### src/rtl/random_inject_ctrl.sv
// random_inject_ctrl
//   Turns a one-bit injection request stream (typically the `valid` of an
//   LFSR range-check generator) into timestamped, sequence-numbered packet
//   descriptors on a valid/ready interface. Descriptors are buffered in a
//   small circular FIFO; requests that find the FIFO full are counted as
//   drops. A run/drain/done state machine bounds each experiment to
//   PKT_LIMIT offered injections (0 = unlimited, ended only by `stop`).
//
// Ports
//   clk        in   single clock, rising edge
//   rst        in   asynchronous active-high reset
//   inject     in   injection request, sampled every cycle (used only in RUN)
//   start      in   one-cycle pulse, begins a run from IDLE or DONE
//   stop       in   one-cycle pulse, ends RUN early
//   out_ready  in   sink accepts the head descriptor
//   out_valid  out  FIFO non-empty
//   out_data   out  head descriptor {seq_id, ts}
//   busy       out  state is RUN or DRAIN
//   done       out  state is DONE
//   drop_cnt   out  injections lost to a full FIFO, saturating
//   level      out  FIFO occupancy, 0..DEPTH
module random_inject_ctrl #(
  parameter int unsigned DEPTH     = 4,
  parameter int unsigned ID_W      = 8,
  parameter int unsigned TS_W      = 16,
  parameter logic [15:0] PKT_LIMIT = 16'd1000
) (
  input  logic                    clk,
  input  logic                    rst,
  input  logic                    inject,
  input  logic                    start,
  input  logic                    stop,
  input  logic                    out_ready,
  output logic                    out_valid,
  output logic [ID_W+TS_W-1:0]    out_data,
  output logic                    busy,
  output logic                    done,
  output logic [15:0]             drop_cnt,
  output logic [$clog2(DEPTH):0]  level
);

  localparam int unsigned AW = $clog2(DEPTH);
  localparam int unsigned LW = AW + 1;
  localparam int unsigned DW = ID_W + TS_W;

  typedef enum logic [1:0] {
    IDLE  = 2'd0,
    RUN   = 2'd1,
    DRAIN = 2'd2,
    DONE  = 2'd3
  } state_t;

  state_t            state_r;
  state_t            state_s;
  logic [TS_W-1:0]   ts_r;
  logic [ID_W-1:0]   seq_id_r;
  logic [15:0]       offered_r;
  logic [15:0]       drop_r;
  logic [DW-1:0]     mem_r [DEPTH];
  logic [AW-1:0]     wptr_r;
  logic [AW-1:0]     rptr_r;
  logic [LW-1:0]     level_r;

  logic              pop_s;
  logic              full_s;
  logic              offer_s;
  logic              push_s;
  logic              run_start_s;
  logic              limit_hit_s;
  logic [15:0]       offered_nxt_s;
  logic [LW-1:0]     level_nxt_s;

  // Handshake and FIFO bookkeeping derived from registered state.
  always_comb begin
    pop_s         = (level_r != LW'(0)) && out_ready;
    full_s        = (level_r == LW'(DEPTH));
    offer_s       = (state_r == RUN) && inject;
    // A full FIFO still accepts when the head leaves on the same edge.
    push_s        = offer_s && (!full_s || pop_s);
    run_start_s   = ((state_r == IDLE) || (state_r == DONE)) && start;
    offered_nxt_s = offered_r + 16'd1;
    limit_hit_s   = offer_s && (PKT_LIMIT != 16'd0) && (offered_nxt_s == PKT_LIMIT);
    case ({push_s, pop_s})
      2'b10:   level_nxt_s = level_r + LW'(1);
      2'b01:   level_nxt_s = level_r - LW'(1);
      default: level_nxt_s = level_r;
    endcase
  end

  // Next-state logic for the run/drain/done controller.
  always_comb begin
    state_s = state_r;
    case (state_r)
      IDLE: begin
        if (start) state_s = RUN;
        else       state_s = IDLE;
      end
      RUN: begin
        // The limiting (or stop-coincident) injection is processed first.
        if (stop || limit_hit_s) state_s = DRAIN;
        else                     state_s = RUN;
      end
      DRAIN: begin
        // Leave on the edge where the last entry is popped.
        if (level_nxt_s == LW'(0)) state_s = DONE;
        else                       state_s = DRAIN;
      end
      DONE: begin
        if (start) state_s = RUN;
        else       state_s = DONE;
      end
      default: state_s = IDLE;
    endcase
  end

  // State register.
  always_ff @(posedge clk or posedge rst) begin
    if (rst) state_r <= IDLE;
    else     state_r <= state_s;
  end

  // Timestamp, sequence number and injection counters.
  always_ff @(posedge clk or posedge rst) begin
    if (rst) begin
      ts_r      <= '0;
      seq_id_r  <= '0;
      offered_r <= 16'd0;
      drop_r    <= 16'd0;
    end else if (run_start_s) begin
      ts_r      <= '0;
      seq_id_r  <= '0;
      offered_r <= 16'd0;
      drop_r    <= 16'd0;
    end else begin
      ts_r <= ts_r + TS_W'(1);
      if (offer_s) begin
        offered_r <= offered_nxt_s;
        if (push_s) begin
          seq_id_r <= seq_id_r + ID_W'(1);
        end else if (drop_r != 16'hFFFF) begin
          drop_r <= drop_r + 16'd1;
        end
      end
    end
  end

  // Circular FIFO storage and pointers.
  always_ff @(posedge clk or posedge rst) begin
    if (rst) begin
      for (int i = 0; i < int'(DEPTH); i++) mem_r[i] <= '0;
      wptr_r  <= '0;
      rptr_r  <= '0;
      level_r <= '0;
    end else begin
      if (push_s) begin
        mem_r[wptr_r] <= {seq_id_r, ts_r};
        wptr_r        <= wptr_r + AW'(1);
      end
      if (pop_s) begin
        rptr_r <= rptr_r + AW'(1);
      end
      level_r <= level_nxt_s;
    end
  end

  assign out_valid = (level_r != LW'(0));
  assign out_data  = mem_r[rptr_r];
  assign busy      = (state_r == RUN) || (state_r == DRAIN);
  assign done      = (state_r == DONE);
  assign drop_cnt  = drop_r;
  assign level     = level_r;

endmodule

### config.mk
export PLATFORM = asap7
export DESIGN_NAME = random_inject_ctrl
export DESIGN_NICKNAME = d
export VERILOG_FILES = /design/src/rtl/random_inject_ctrl.sv
export SDC_FILE = /design/constraint.sdc
export NUM_CORES = 1
export LEC_CHECK = 0
export ABC_CLOCK_PERIOD_IN_PS = 1115
export BUFFER_PORTS_ARGS = -buffer_cell BUFx2_ASAP7_75t_R
export CORE_UTILIZATION = 48
export CORNER = TC
export CTS_CLUSTER_DIAMETER = 10
export DETAILED_ROUTE_END_ITERATION = 8
export GPL_TIMING_DRIVEN = 0
export PLACE_DENSITY = 0.67
export SYNTH_ARGS = -nofsm -noshare
export SYNTH_HDL_FRONTEND = slang
export SYNTH_SLANG_ARGS = --single-unit
### constraint.sdc
# times in ps, capacitances in fF
create_clock -name clk -period 1115 [get_ports clk]
set_clock_uncertainty 20 [all_clocks]
set_input_delay 111.5 -clock clk [delete_from_list [all_inputs] [get_ports clk]]
set_output_delay 111.5 -clock clk [all_outputs]
set_load 1 [all_outputs]
# After elaboration in Yosys (flattened, before gate mapping)
# Cells that the tools add are included.
dict set report classes {
  n_bitwise 2
  mux 22
  reduce_logical 19
  n_eq_ne 9
  addsub 8
  order_cmp 3
}
# operator n
set op_table {}
lappend op_table {{two-way mux 16 bit} 7}
lappend op_table {{bitwise mux 96 bit} 1}
lappend op_table {{two-way mux 24 bit} 3}
lappend op_table {{adder 16 x 1 -> 16 bit, second input constant} 3}
lappend op_table {{binary-select mux 24 bit (select 2 bit)} 1}
lappend op_table {{demux 24 bit (select 2 bit)} 1}
lappend op_table {{two-way mux 8 bit} 3}
lappend op_table {{equality test 16 x 10 -> 1 bit, second input constant} 1}
lappend op_table {{!= test 16 bit, second input constant} 1}
lappend op_table {{adder 8 x 1 -> 8 bit, second input constant} 1}
lappend op_table {{one-hot mux 2 bit (4 select lines)} 1}
lappend op_table {{equality test 2 bit, second input constant} 3}
lappend op_table {{>= comparator 3 bit, second input constant} 2}
lappend op_table {{logical AND 1 bit} 6}
lappend op_table {{inverter 2 -> 3 bit} 2}
lappend op_table {{one-hot mux 3 bit (2 select lines)} 1}
lappend op_table {{nonzero test 2 bit} 3}
lappend op_table {{adder 2 x 1 -> 2 bit, second input constant} 2}
lappend op_table {{equality test 2 x 1 -> 1 bit, second input constant} 2}
lappend op_table {{logical OR 1 bit} 4}
lappend op_table {{two-way mux 2 bit} 2}
lappend op_table {{adder 3 x 1 -> 3 bit, second input constant} 1}
lappend op_table {{equality test 3 bit, second input constant} 1}
lappend op_table {{zero test 3 bit} 1}
lappend op_table {{9 further kinds} 10}
dict set report word_totals {
  ff_bits 161
  in_bits 6
  word_cells 75
  out_inout_bits 46
}

# Logic depth before layout (Yosys ltp)
# Gate-level depths: netlist (run 1).
dict set report logic_depth {
  word_depth 9
  ltp_mapped 8
  depth_no_buf 6
}

# Least setup slack after synthesis (run 1)
# Ideal clock, no wire load.
dict set report synth_path {
  path_type {input to register}
  start {input port out_ready}
  end {register mem_r[0] (netlist bit)}
  required_ps 1076.2
  stages 8
  t_arrival_ps 336.3
  slack_ps 739.9
  setup_time_ps 18.8
  path_buffers 3
  cell_sequence {BUFx2 > INVx1 > AND4x1 > OR3x1 > NOR2x1 > BUFx2 > BUFx2 > OA21x2}
}
dict set report synth_via {
  elab_chain_len 3
}
# item line
set synth_lines {}
lappend synth_lines {{start, declared} 33} ;# input logic out_ready,
lappend synth_lines {{logical AND 1 bit} 75} ;# pop_s = (level_r != LW'(0)) && out_ready;
lappend synth_lines {{logical OR 1 bit} 79} ;# push_s = offer_s && (!full_s || pop_s);
lappend synth_lines {{logical AND 1 bit} 79}
lappend synth_lines {{end signal, assigned by index} 156} ;# mem_r[wptr_r] <= {seq_id_r, ts_r};
lappend synth_lines {{end, declared} 59} ;# logic [DW-1:0] mem_r [DEPTH];
# No other way between the ends.
# A chain may end at the register's enable or synchronous reset.

# Worst setup path after layout (run 1)
dict set report layout_path {
  start {register rptr_r[1]}
  end {output port out_data[18]}
}
dict set report layout_via {
  elab_chain_len 4
}
# item line
set layout_lines {}
lappend layout_lines {{start, declared} 61} ;# logic [AW-1:0] rptr_r;
lappend layout_lines {{start signal, assigned} 160} ;# rptr_r <= rptr_r + AW'(1);
lappend layout_lines {{inverter 2 -> 3 bit (implied by the code)} 167} ;# assign out_data = mem_r[rptr_r];
lappend layout_lines {{binary-select mux 24 bit (select 2 bit)} 167}
lappend layout_lines {{two-way mux 24 bit (implied by the code) (2 in a row)} 167}
lappend layout_lines {{end, declared} 35} ;# output logic [ID_W+TS_W-1:0] out_data,
# No other way between the ends. The select of a mux whose other input is x is not followed.

==> run_results.csv, run 1 <==
group,metric,value,unit
status,status,"finished, final reports clean",
final_layout,diodes,0,
global_routing,globalRouteOverflowTotal,0,
hold_path,holdPathEnd,"drop_cnt[15]",
power_and_ir_drop,ir_worst_vdd,2170,uV
floorplanning,die_area,327,sq um
logic_synthesis,synth_common_cells,"161 x DFFASRHQNx1, 93 x NAND2x1, 85 x INVx1",
logic_synthesis,netlist_area,124,sq um
sta,post-route-period-util,0.418,
setup_path,rr_startpoint,"state_r[0]",
setup_path,crit_path_frequent_cell,"BUFx2",
setup_path,critical_path_class,"register to primary output",
place,gp_congestion,0.538,
global_routing,grt_pass1_vias,7726,
job,maxCapViolCount,0,
global_routing,grt_max_degree,60,
logic_synthesis,synth_top_area_cell,"DFFASRHQNx1",
floorplanning,fp-row-count,59,
floorplanning,core_region_area,255,sq um
logic_synthesis,netlist_instances,859,
drt,routed_wl,2470,um
setup_path,r2r_end,"mem_r[73]",
final_layout,nFillCells,1441,
sta,tightest_slew,139,ps
global_routing,grt_use_m3,0.203,
setup_path,cp.required,984,ps
drt,drt_pass1_iterations,4,
setup_path,start_kind,"register",
logic_synthesis,yosys_warnings,1,
clock_tree,cts_made_buffers,17,
clock_tree,clk_latency,86,ps
sta,rsz0062_at_grt,"no",
drt,antenna_left,0,
drt,drcViolationCount,0,
global_routing,grt_pass1_wl,3980,um
power_and_ir_drop,p_per_area,5720,nW/um^2
setup_path,reg2reg_depth,7,
sta,tns,0,ps
clock_tree,root_buffer,"BUFx4",
sta,slew_violations,0,
global_routing,grt-busiest-layer,"M2",
logic_synthesis,ys_seq_area_frac,0.492,
power_and_ir_drop,p_total,0.000825,W
final_layout,drive_above_1_share,0.317,
sta,final-hold-violation-count,0,
clock_tree,clk_path_buf_depth,2,
logic_synthesis,synth_flop_cell,"DFFASRHQNx1",
clock_tree,htreeDepth,4,
hold_path,hold_class,"primary input to register",
logic_synthesis,synthArstFlopShare,1.00,
final_layout,area_growth,16.3,%
logic_synthesis,synth_area_leaders,"DFFASRHQNx1 49%, NAND2x1 6.6%, OA21x2 5.2%, AND2x2 5.1%, AOI21x1 4.9%",
logic_synthesis,synth_top_area_frac,0.492,
clock_tree,cts_setup_buffers,0,
setup_path,path_cells,"BUFx2 > INVx1 > BUFx2 > OA211x2 > AO21x1 > BUFx2",
place,port_buffers,50,
clock_tree,cts_tree,"done",
setup_path,slowest_delay,54,ps
global_routing,m2_usage,0.227,
clock_tree,ctsHoldBuffers,0,
setup_path,rrSetupSlack,712,ps
clock_tree,path_clk_slew,17,ps
final_layout,nets,1096,
drt,via_per_inst,6.74,
floorplanning,pin_count,52,
sta,max_freq,2140,MHz
place,dp_hpwl,1710,um
setup_path,crit_path_end_kind,"primary output",
logic_synthesis,synth.most_common_cell,"DFFASRHQNx1",
global_routing,m4_usage,0.0222,
floorplanning,initial_core_util,0.485,
logic_synthesis,syn_avg_cell_area,0.144,sq um
floorplanning,die_y,18.1,um
clock_tree,cts_num_sinks,161,
drt,drt-wirelength-per-cell,2.03,um
hold_path,min_from,"start",
sta,setup_viol,0,
drt,drtIter0Drc,166,
sta,finalCriticalPeriod,467,ps
setup_path,cp_slowest_cell,"DFFASRHQNx1",
setup_path,crit_fanout,10,
setup_path,arrival,335,ps
sta,relSlewSlack,0.565,
global_routing,track_usage,0.0962,
clock_tree,post_cts_resized,0,
logic_synthesis,ys_ff_latch,161,
logic_synthesis,synth_cell_types,33,
drt,vias,8233,
hold_path,worstHoldPathCells,2,
floorplanning,die_w,18.1,um
power_and_ir_drop,p_leak,103,nW
==> worst max path at each step <==
stage | from | end | cells after the start
2_1_floorplan | rst | drop_cnt[0] | 1
3_3_place_gp | rst | mem_r[74] | 2
5_1_grt | rptr_r[1] | out_data[18] | 6
3_5_place_dp | inject | mem_r[5] | 8
6_report | rptr_r[1] | out_data[18] | 6
4_1_cts | rptr_r[1] | out_data[18] | 6
==> cell families after synthesis <==
kind of cell	share of synthesized area
simple gates	0.213
other cells	0.000353
buf+inv	0.0680
compound gates	0.198
flops	0.492
xor+xnor	0.0285
==> per-stage QoR <==
step | cells | setup WS (ps) | instance area, sq um | utilization | hold slack [ps]
after floorplan | 1019 | 546 | 131 | - | 36.8
after global placement | 1187 | 402 | 138 | 0.540 | 38.4
after detailed placement | 1189 | 690 | 139 | 0.544 | 38.9
after CTS | 1221 | 646 | 144 | 0.564 | 17.4
after global routing | 1221 | 634 | 144 | 0.564 | 16.1
final | 1221 | 648 | 144 | 0.564 | 20.6
==> state kept, by name, indices dropped and copies added (netlist names) <==
name / cells
ts_r: 16
level: 3
state_r: 2
seq_id_r: 8
mem_r: 96
wptr_r: 2
rptr_r: 2
offered_r: 16
drop_cnt: 16
==> final cells by class <==
cell class / instances / area, sq um / area share
sequential: 161 / 61.0 / 0.423
multi-input combinational: 549 / 54.5 / 0.378
tie: 161 / 7.04 / 0.0488
buffer: 63 / 4.71 / 0.0327
timing repair buffer: 52 / 4.52 / 0.0313
clock buffer: 22 / 4.10 / 0.0284
inverter: 85 / 3.76 / 0.0261
tap: 118 / 3.44 / 0.0239
clock inverter: 10 / 1.11 / 0.00768
==> worst max-delay path: cells and delay by family (launching register included) <==
family                 cells  cell delay, ps
AO/OA/AOI/OAI              2              71
buffers and inverters      4             120
flip-flops                 1              54
==> layout by cell type, fill, tap and decap left out, types with 2 or more instances in the layout <==
cell         netlist  final
BUFx10             0     18
AND2x2            72     72
AOI21x1           52     52
INVx5              0      3
OR3x1             31     31
DFFASRHQNx1      161    161
BUFx2             59    111
BUFx3              3      3
AO21x1            63     63
XNOR2x2           11     11
TIEHIx1            1    161
OA21x2            63     63
BUFx24             0      2
XOR2x2            11     11
NOR2x1            30     30
INVx4              0      4
OAI21x1           19     19
INVx1             85     84
NAND2x1           93     93
OR2x2             13     13
OA211x2           28     28
OR4x1             15     15
INVx3              0      3
OR5x1              5      5
AND3x1            31     31
==> where the power goes <==
group / switching, W / total [W] / internal, W
Sequential: 0.0000473 / 0.000300 / 0.000252
Clock: 0.0000695 / 0.000149 / 0.0000793
Combinational: 0.000185 / 0.000377 / 0.000192
==> layer usage <==
metal	share of wire	wire, um
M7	0	0
M6	0	0
M5	0.015	38
M4	0.069	170
M3	0.52	1280
M2	0.40	986
Power figures use the tool's default switching activity.
==> inputs of run 2 (changes only) <==
- ABC_CLOCK_PERIOD_IN_PS: 1115 -> 490
- clock period: 1115 -> 490 ps (I/O delays scaled with it)
==> run 2 against run 1 <==
- register-to-register slack worse by 620 ps
- non-clock buffer count is 11 higher
- die area stayed put
- clock power is 120% higher
- sequential cell count stayed put
- critical path type unchanged
- critical endpoint unchanged
- largest power group unchanged
==> run_results.csv, run 2 (synthesis results as in run 1) <==
group,metric,value,unit
clock_tree,cts_num_sinks,161,
final_layout,drive_above_1_share,0.323,
sta,slew_violations,0,
setup_path,critical_path_class,"register to primary output",
clock_tree,root_buffer,"BUFx4",
sta,tns,0,ps
final_layout,final_cell_mix,"161 x DFFASRHQNx1, 161 x TIEHIx1, 121 x BUFx2",
drt,drcViolationCount,0,
clock_tree,clk_path_buf_depth,2,
global_routing,grt_max_degree,71,
clock_tree,cts_made_buffers,17,
hold_path,min_from,"out_ready",
drt,drt-wirelength-per-cell,2.03,um
clock_tree,cts_tree,"done",
power_and_ir_drop,clkPwrFrac,0.176,
floorplanning,die_area,327,sq um
global_routing,globalRouteOverflowTotal,0,
final_layout,largest_reg_flops,96,
final_layout,area_growth,16.6,%
place,post_dp_cell_area,139,sq um
power_and_ir_drop,p_per_area,12900,nW/um^2
floorplanning,fp-row-count,59,
global_routing,grt_pass1_vias,7702,
floorplanning,pin_count,52,
drt,vias,8368,
setup_path,r2r_end,"mem_r[75]",
setup_path,worstSetupStartpoint,"rptr_r[0]",
place,placed_cells,1189,
clock_tree,clk_latency,87,ps
setup_path,cp.required,421,ps
sta,relSlewSlack,0.641,
final_layout,diodes,0,
clock_tree,htreeDepth,4,
setup_path,start_kind,"register",
setup_path,crit_fanout,10,
setup_path,reg2reg_depth,7,
setup_path,rr_startpoint,"state_r[0]",
floorplanning,die_y,18.1,um
power_and_ir_drop,p_int,0.00118,W
final_layout,final_cells,1231,
drt,wl_m4,203,um
sta,setup_viol,0,
power_and_ir_drop,seqPwrFrac,0.365,
status,status,"finished, final reports clean",
drt,drt_pass1_iterations,4,
place,gp_congestion,0.537,
power_and_ir_drop,power_switching,0.000690,W
power_and_ir_drop,p_leak,104,nW
sta,max_freq,2470,MHz
global_routing,grt_pass1_wl,3970,um
sta,final-hold-violation-count,0,
final_layout,top_register,"mem_r",
drt,via_per_inst,6.80,
clock_tree,post_cts_resized,0,
final_layout,final_util,0.566,
job,maxCapViolCount,0,
power_and_ir_drop,comb_power_share,0.459,
sta,tightest_slew,115,ps
drt,antenna_left,0,
hold_path,hold_class,"primary input to register",
drt,routed_wl,2500,um
place,port_buffers,50,
power_and_ir_drop,ir_worst_vdd,5270,uV
global_routing,track_usage,0.0957,
drt,drtIter0Drc,189,
floorplanning,core_region_area,255,sq um
drt,m3_length,1300,um
place,dp_hpwl,1690,um
setup_path,rrSetupSlack,88,ps
floorplanning,initial_core_util,0.485,
setup_path,crit_path_end_kind,"primary output",
setup_path,arrival,335,ps
sta,finalCriticalPeriod,404,ps
power_and_ir_drop,switching_share,0.369,
power_and_ir_drop,p_total,0.00187,W
clock_tree,path_clk_slew,17,ps
sta,rsz0062_at_grt,"no",
final_layout,finalInstanceArea,145,sq um
final_layout,nets,1107,
drt,m2Wirelength,964,um
floorplanning,die_w,18.1,um
sta,post-route-period-util,0.825,
setup_path,crit_path_end,"out_data[18]",
-- run 2: cell count changes in the layout (fill, tap and decap cells not counted), sizes merged --
cell / change
BUF: +9
INV: +2
CKINVDC: -1
-- run 2: critical path, cell delays in order, from the launching register on --
cell and delay (ps):
DFFASRHQNx1 56, BUFx2 31, BUFx2 42, BUFx2 45, AO21x1 29, AO21x1 24
BUFx2 21
-- run 2: final cells by class --
cell class | instances | area [sq um]
clock inverter | 11 | 1.01
tie | 161 | 7.04
tap | 118 | 3.44
inverter | 85 | 3.78
sequential | 161 | 61.0
buffer | 63 | 4.71
clock buffer | 20 | 3.79
multi-input combinational | 549 | 54.5
timing repair buffer | 63 | 5.32
fill | 1404 | 111
-- run 2: per-layer routing --
metal  track usage  share of wire
M6               0              0
M5          0.0156          0.013
M2           0.224           0.39
M4          0.0248          0.081
M7               0              0
M3           0.203           0.52
-- run 2: worst min-delay path by stage --
| stage | endpoint | cells after the start |
|---|---|---|
| finish | level[2] | 4 |
| CTS | level[2] | 4 |
| global route | level[2] | 4 |
| detailed placement | mem_r[41] | 1 |
| global placement | mem_r[34] | 1 |
| floorplan | drop_cnt[15] | 1 |
-- run 2: timing repair --
action / CTS / global route
setup buffers: 0 / 0
hold buffers: 10 / 1
endpoints found under the hold margin: 35 / 1
-- run 2: power by group through the flow --
stage               Combinational (W)  Clock, W  Sequential [W]
floorplan                    0.000693         0        0.000679
global placement             0.000853         0        0.000691
detailed placement           0.000862         0        0.000692
CTS                          0.000865  0.000332        0.000684
global route                 0.000906  0.000343        0.000692
finish                       0.000859  0.000329        0.000683
-- run 2: through the flow --
step	hold slack [ps]	setup WS [ps]
2_1_floorplan	25.6	123
3_3_place_gp	38.3	96.7
3_5_place_dp	38.7	97.6
4_1_cts	2.04	82.4
5_1_grt	3.51	71.8
6_report	5.25	85.7
==> inputs of run 3 (changes only) <==
- ABC_AREA: not set -> 1
- ABC_CLOCK_PERIOD_IN_PS: 490 -> 380
- clock period: 490 -> 380 ps (I/O delays scaled with it)
==> run 3 against run 2 <==
- die area is 2.0% higher
- combinational power is 30% higher
- critical endpoint is now out_data[13]
- cell area is 3.4% higher
- non-clock buffer count is 4 lower
- first-iteration DRC count is 40% lower
- cell count is 2.5% higher
- critical path depth stayed put
- global-route usage is 0.89 points lower
- clock power is 34% higher
==> run_results.csv, run 3 <==
group,metric,value,unit
status,status,"finished, final reports clean",
power_and_ir_drop,clkPwrFrac,0.182,
power_and_ir_drop,comb_power_share,0.464,
clock_tree,cts_made_buffers,17,
logic_synthesis,synth.most_common_cell,"NAND2x1",
drt,drcViolationCount,0,
place,placed_cells,1203,
logic_synthesis,yosys_warnings,1,
power_and_ir_drop,seqPwrFrac,0.354,
floorplanning,initial_core_util,0.491,
drt,antenna_left,0,
hold_path,hold_class,"primary input to register",
final_layout,diodes,0,
logic_synthesis,ys_ff_latch,161,
logic_synthesis,synth_flop_cell,"DFFASRHQNx1",
power_and_ir_drop,p_per_area,16200,nW/um^2
clock_tree,cts_tree,"done",
clock_tree,htreeDepth,4,
logic_synthesis,synth_common_cells,"171 x NAND2x1, 161 x DFFASRHQNx1, 113 x AO21x1",
clock_tree,path_clk_slew,16,ps
power_and_ir_drop,p_leak,103,nW
setup_path,start_kind,"register",
sta,finalCriticalPeriod,367,ps
logic_synthesis,synth_area_leaders,"DFFASRHQNx1 48%, NAND2x1 12%, OA21x2 8.2%, AO21x1 7.8%, XOR2x2 3.7%",
final_layout,largest_reg_flops,96,
logic_synthesis,syn_avg_cell_area,0.145,sq um
logic_synthesis,ys_seq_area_frac,0.482,
global_routing,grt_max_degree,73,
drt,drt-wirelength-per-cell,1.86,um
logic_synthesis,netlist_instances,872,
clock_tree,cts_num_sinks,161,
global_routing,track_usage,0.0868,
sta,slew_violations,0,
floorplanning,core_region_area,258,sq um
clock_tree,clk_path_buf_depth,2,
power_and_ir_drop,power_switching,0.000874,W
final_layout,final_cells,1262,
sta,relSlewSlack,0.415,
floorplanning,fp-row-count,59,
power_and_ir_drop,p_int,0.00155,W
final_layout,drive_above_1_share,0.293,
setup_path,r2r_end,"state_r[0]",
power_and_ir_drop,p_total,0.00242,W
global_routing,globalRouteOverflowTotal,0,
global_routing,grt_pass1_wl,3830,um
floorplanning,die_y,18.2,um
setup_path,rrSetupSlack,17,ps
place,gp_congestion,0.561,
sta,tightest_slew,187,ps
sta,worst_slack,12.9,ps
final_layout,top_register,"mem_r",
power_and_ir_drop,ir_worst_vdd,7550,uV
final_layout,area_growth,18.0,%
floorplanning,die_area,333,sq um
setup_path,cp.required,322,ps
logic_synthesis,netlist_area,127,sq um
sta,setup_viol,0,
final_layout,seq_area,61.0,sq um
setup_path,critical_path_class,"register to primary output",
clock_tree,root_buffer,"BUFx4",
final_layout,nFillCells,1437,
sta,post-route-period-util,0.966,
floorplanning,die_w,18.2,um
global_routing,grt_pass1_vias,7521,
sta,hold_slack,4.38,ps
logic_synthesis,synth_top_area_frac,0.482,
sta,max_freq,2720,MHz
setup_path,crit_path_end_kind,"primary output",
final_layout,layout_commonest_cell,"NAND2x1",
drt,vias,8339,
floorplanning,pin_count,52,
final_layout,multi_input_area,58.2,sq um
logic_synthesis,synth_top_area_cell,"DFFASRHQNx1",
drt,drt_pass1_iterations,3,
sta,tns,0,ps
drt,drtIter0Drc,114,
place,port_buffers,51,
job,maxCapViolCount,0,
final_layout,final_cell_mix,"171 x NAND2x1, 161 x DFFASRHQNx1, 161 x TIEHIx1",
setup_path,arrival,309,ps
place,place_ws,-3.02,ps
final_layout,nets,1137,
sta,rsz0062_at_grt,"no",
place,dp_hpwl,1670,um
power_and_ir_drop,switching_share,0.361,
sta,final-hold-violation-count,0,
setup_path,reg2reg_depth,12,
clock_tree,clk_latency,86,ps
drt,via_per_inst,6.61,
setup_path,crit_path_end,"out_data[13]",
drt,routed_wl,2350,um
logic_synthesis,synthArstFlopShare,1.00,
logic_synthesis,synth_cell_types,33,
setup_path,crit_fanout,10,
setup_path,rr_startpoint,"offered_r[2]",
setup_path,worstSetupStartpoint,"rptr_r[0]",
## run 3: cell count changes in the layout (fill, tap and decap cells not counted), moves of 24 or more
cell,change
AND2x2,-59
AO21x1,+50
AOI21x1,-44
BUFx2,-26
NAND2x1,+78
OA211x2,-26
OA21x2,+39
OR3x1,-24
## run 3: worst min path at each step
stage,from,to,cells past startpoint
floorplan,stop,state_r[1],2
global placement,drop_cnt[8],drop_cnt[8],1
detailed placement,rst,ts_r[5],2
CTS,stop,state_r[1],6
global route,out_ready,rptr_r[1],4
finish,out_ready,rptr_r[1],4
## run 3: timing repair
action	CTS	global route
gates resized for setup	3	4
setup buffers	3	9
endpoints found under the hold margin	61	1
pin swaps	1	3
setup endpoints to repair	97	102
hold buffers	14	1
## run 3: per-layer routing
metal,global-route usage,vias to the layer above,wire (um)
M7,0,-,0
M6,0,0,0
M5,0.0199,0,38
M4,0.0156,42,168
M3,0.170,392,1150
M2,0.222,4730,985
M1,-,3175,-
## run 3: kinds of logic after synthesis
logic type,synth area share
AO/OA/AOI/OAI,0.200
XOR/XNOR,0.0367
buffers and inverters,0.0591
flip-flops,0.482
other,0.000345
AND/OR/NAND/NOR,0.222
## run 3: metrics by stage
step / utilization / cell area [sq um]
final: 0.580 / 150
after global routing: 0.580 / 150
after CTS: 0.576 / 149
after detailed placement: 0.550 / 142
after global placement: 0.546 / 141
after floorplan: - / 134
## run 3: power groups by stage
| stage | Combinational [W] | Clock, W | Sequential (W) |
|---|---|---|---|
| 2_1_floorplan | 0.000900 | 0 | 0.000856 |
| 3_3_place_gp | 0.00108 | 0 | 0.000871 |
| 3_5_place_dp | 0.00109 | 0 | 0.000871 |
| 4_1_cts | 0.00111 | 0.000446 | 0.000859 |
| 5_1_grt | 0.00118 | 0.000461 | 0.000869 |
| 6_report | 0.00112 | 0.000440 | 0.000858 |
## run 3: critical path, stage by stage (launching register included)
cell and delay [ps]:
DFFASRHQNx1 72, BUFx3 33, BUFx2 33, AO21x1 28
AO21x1 24, NAND2x1 11, BUFx2 19
## run 3: final cells by class
| type | instances | share of cell area |
|---|---|---|
| plain buffers | 42 | 0.0233 |
| clock buffers | 20 | 0.0262 |
| clock inverters | 12 | 0.0107 |
| inverters | 88 | 0.0279 |
| multi-input cells | 580 | 0.389 |
| flip-flops and latches | 161 | 0.408 |
| well taps | 118 | 0.0230 |
| tie cells | 161 | 0.0471 |
| repair buffers | 80 | 0.0450 |
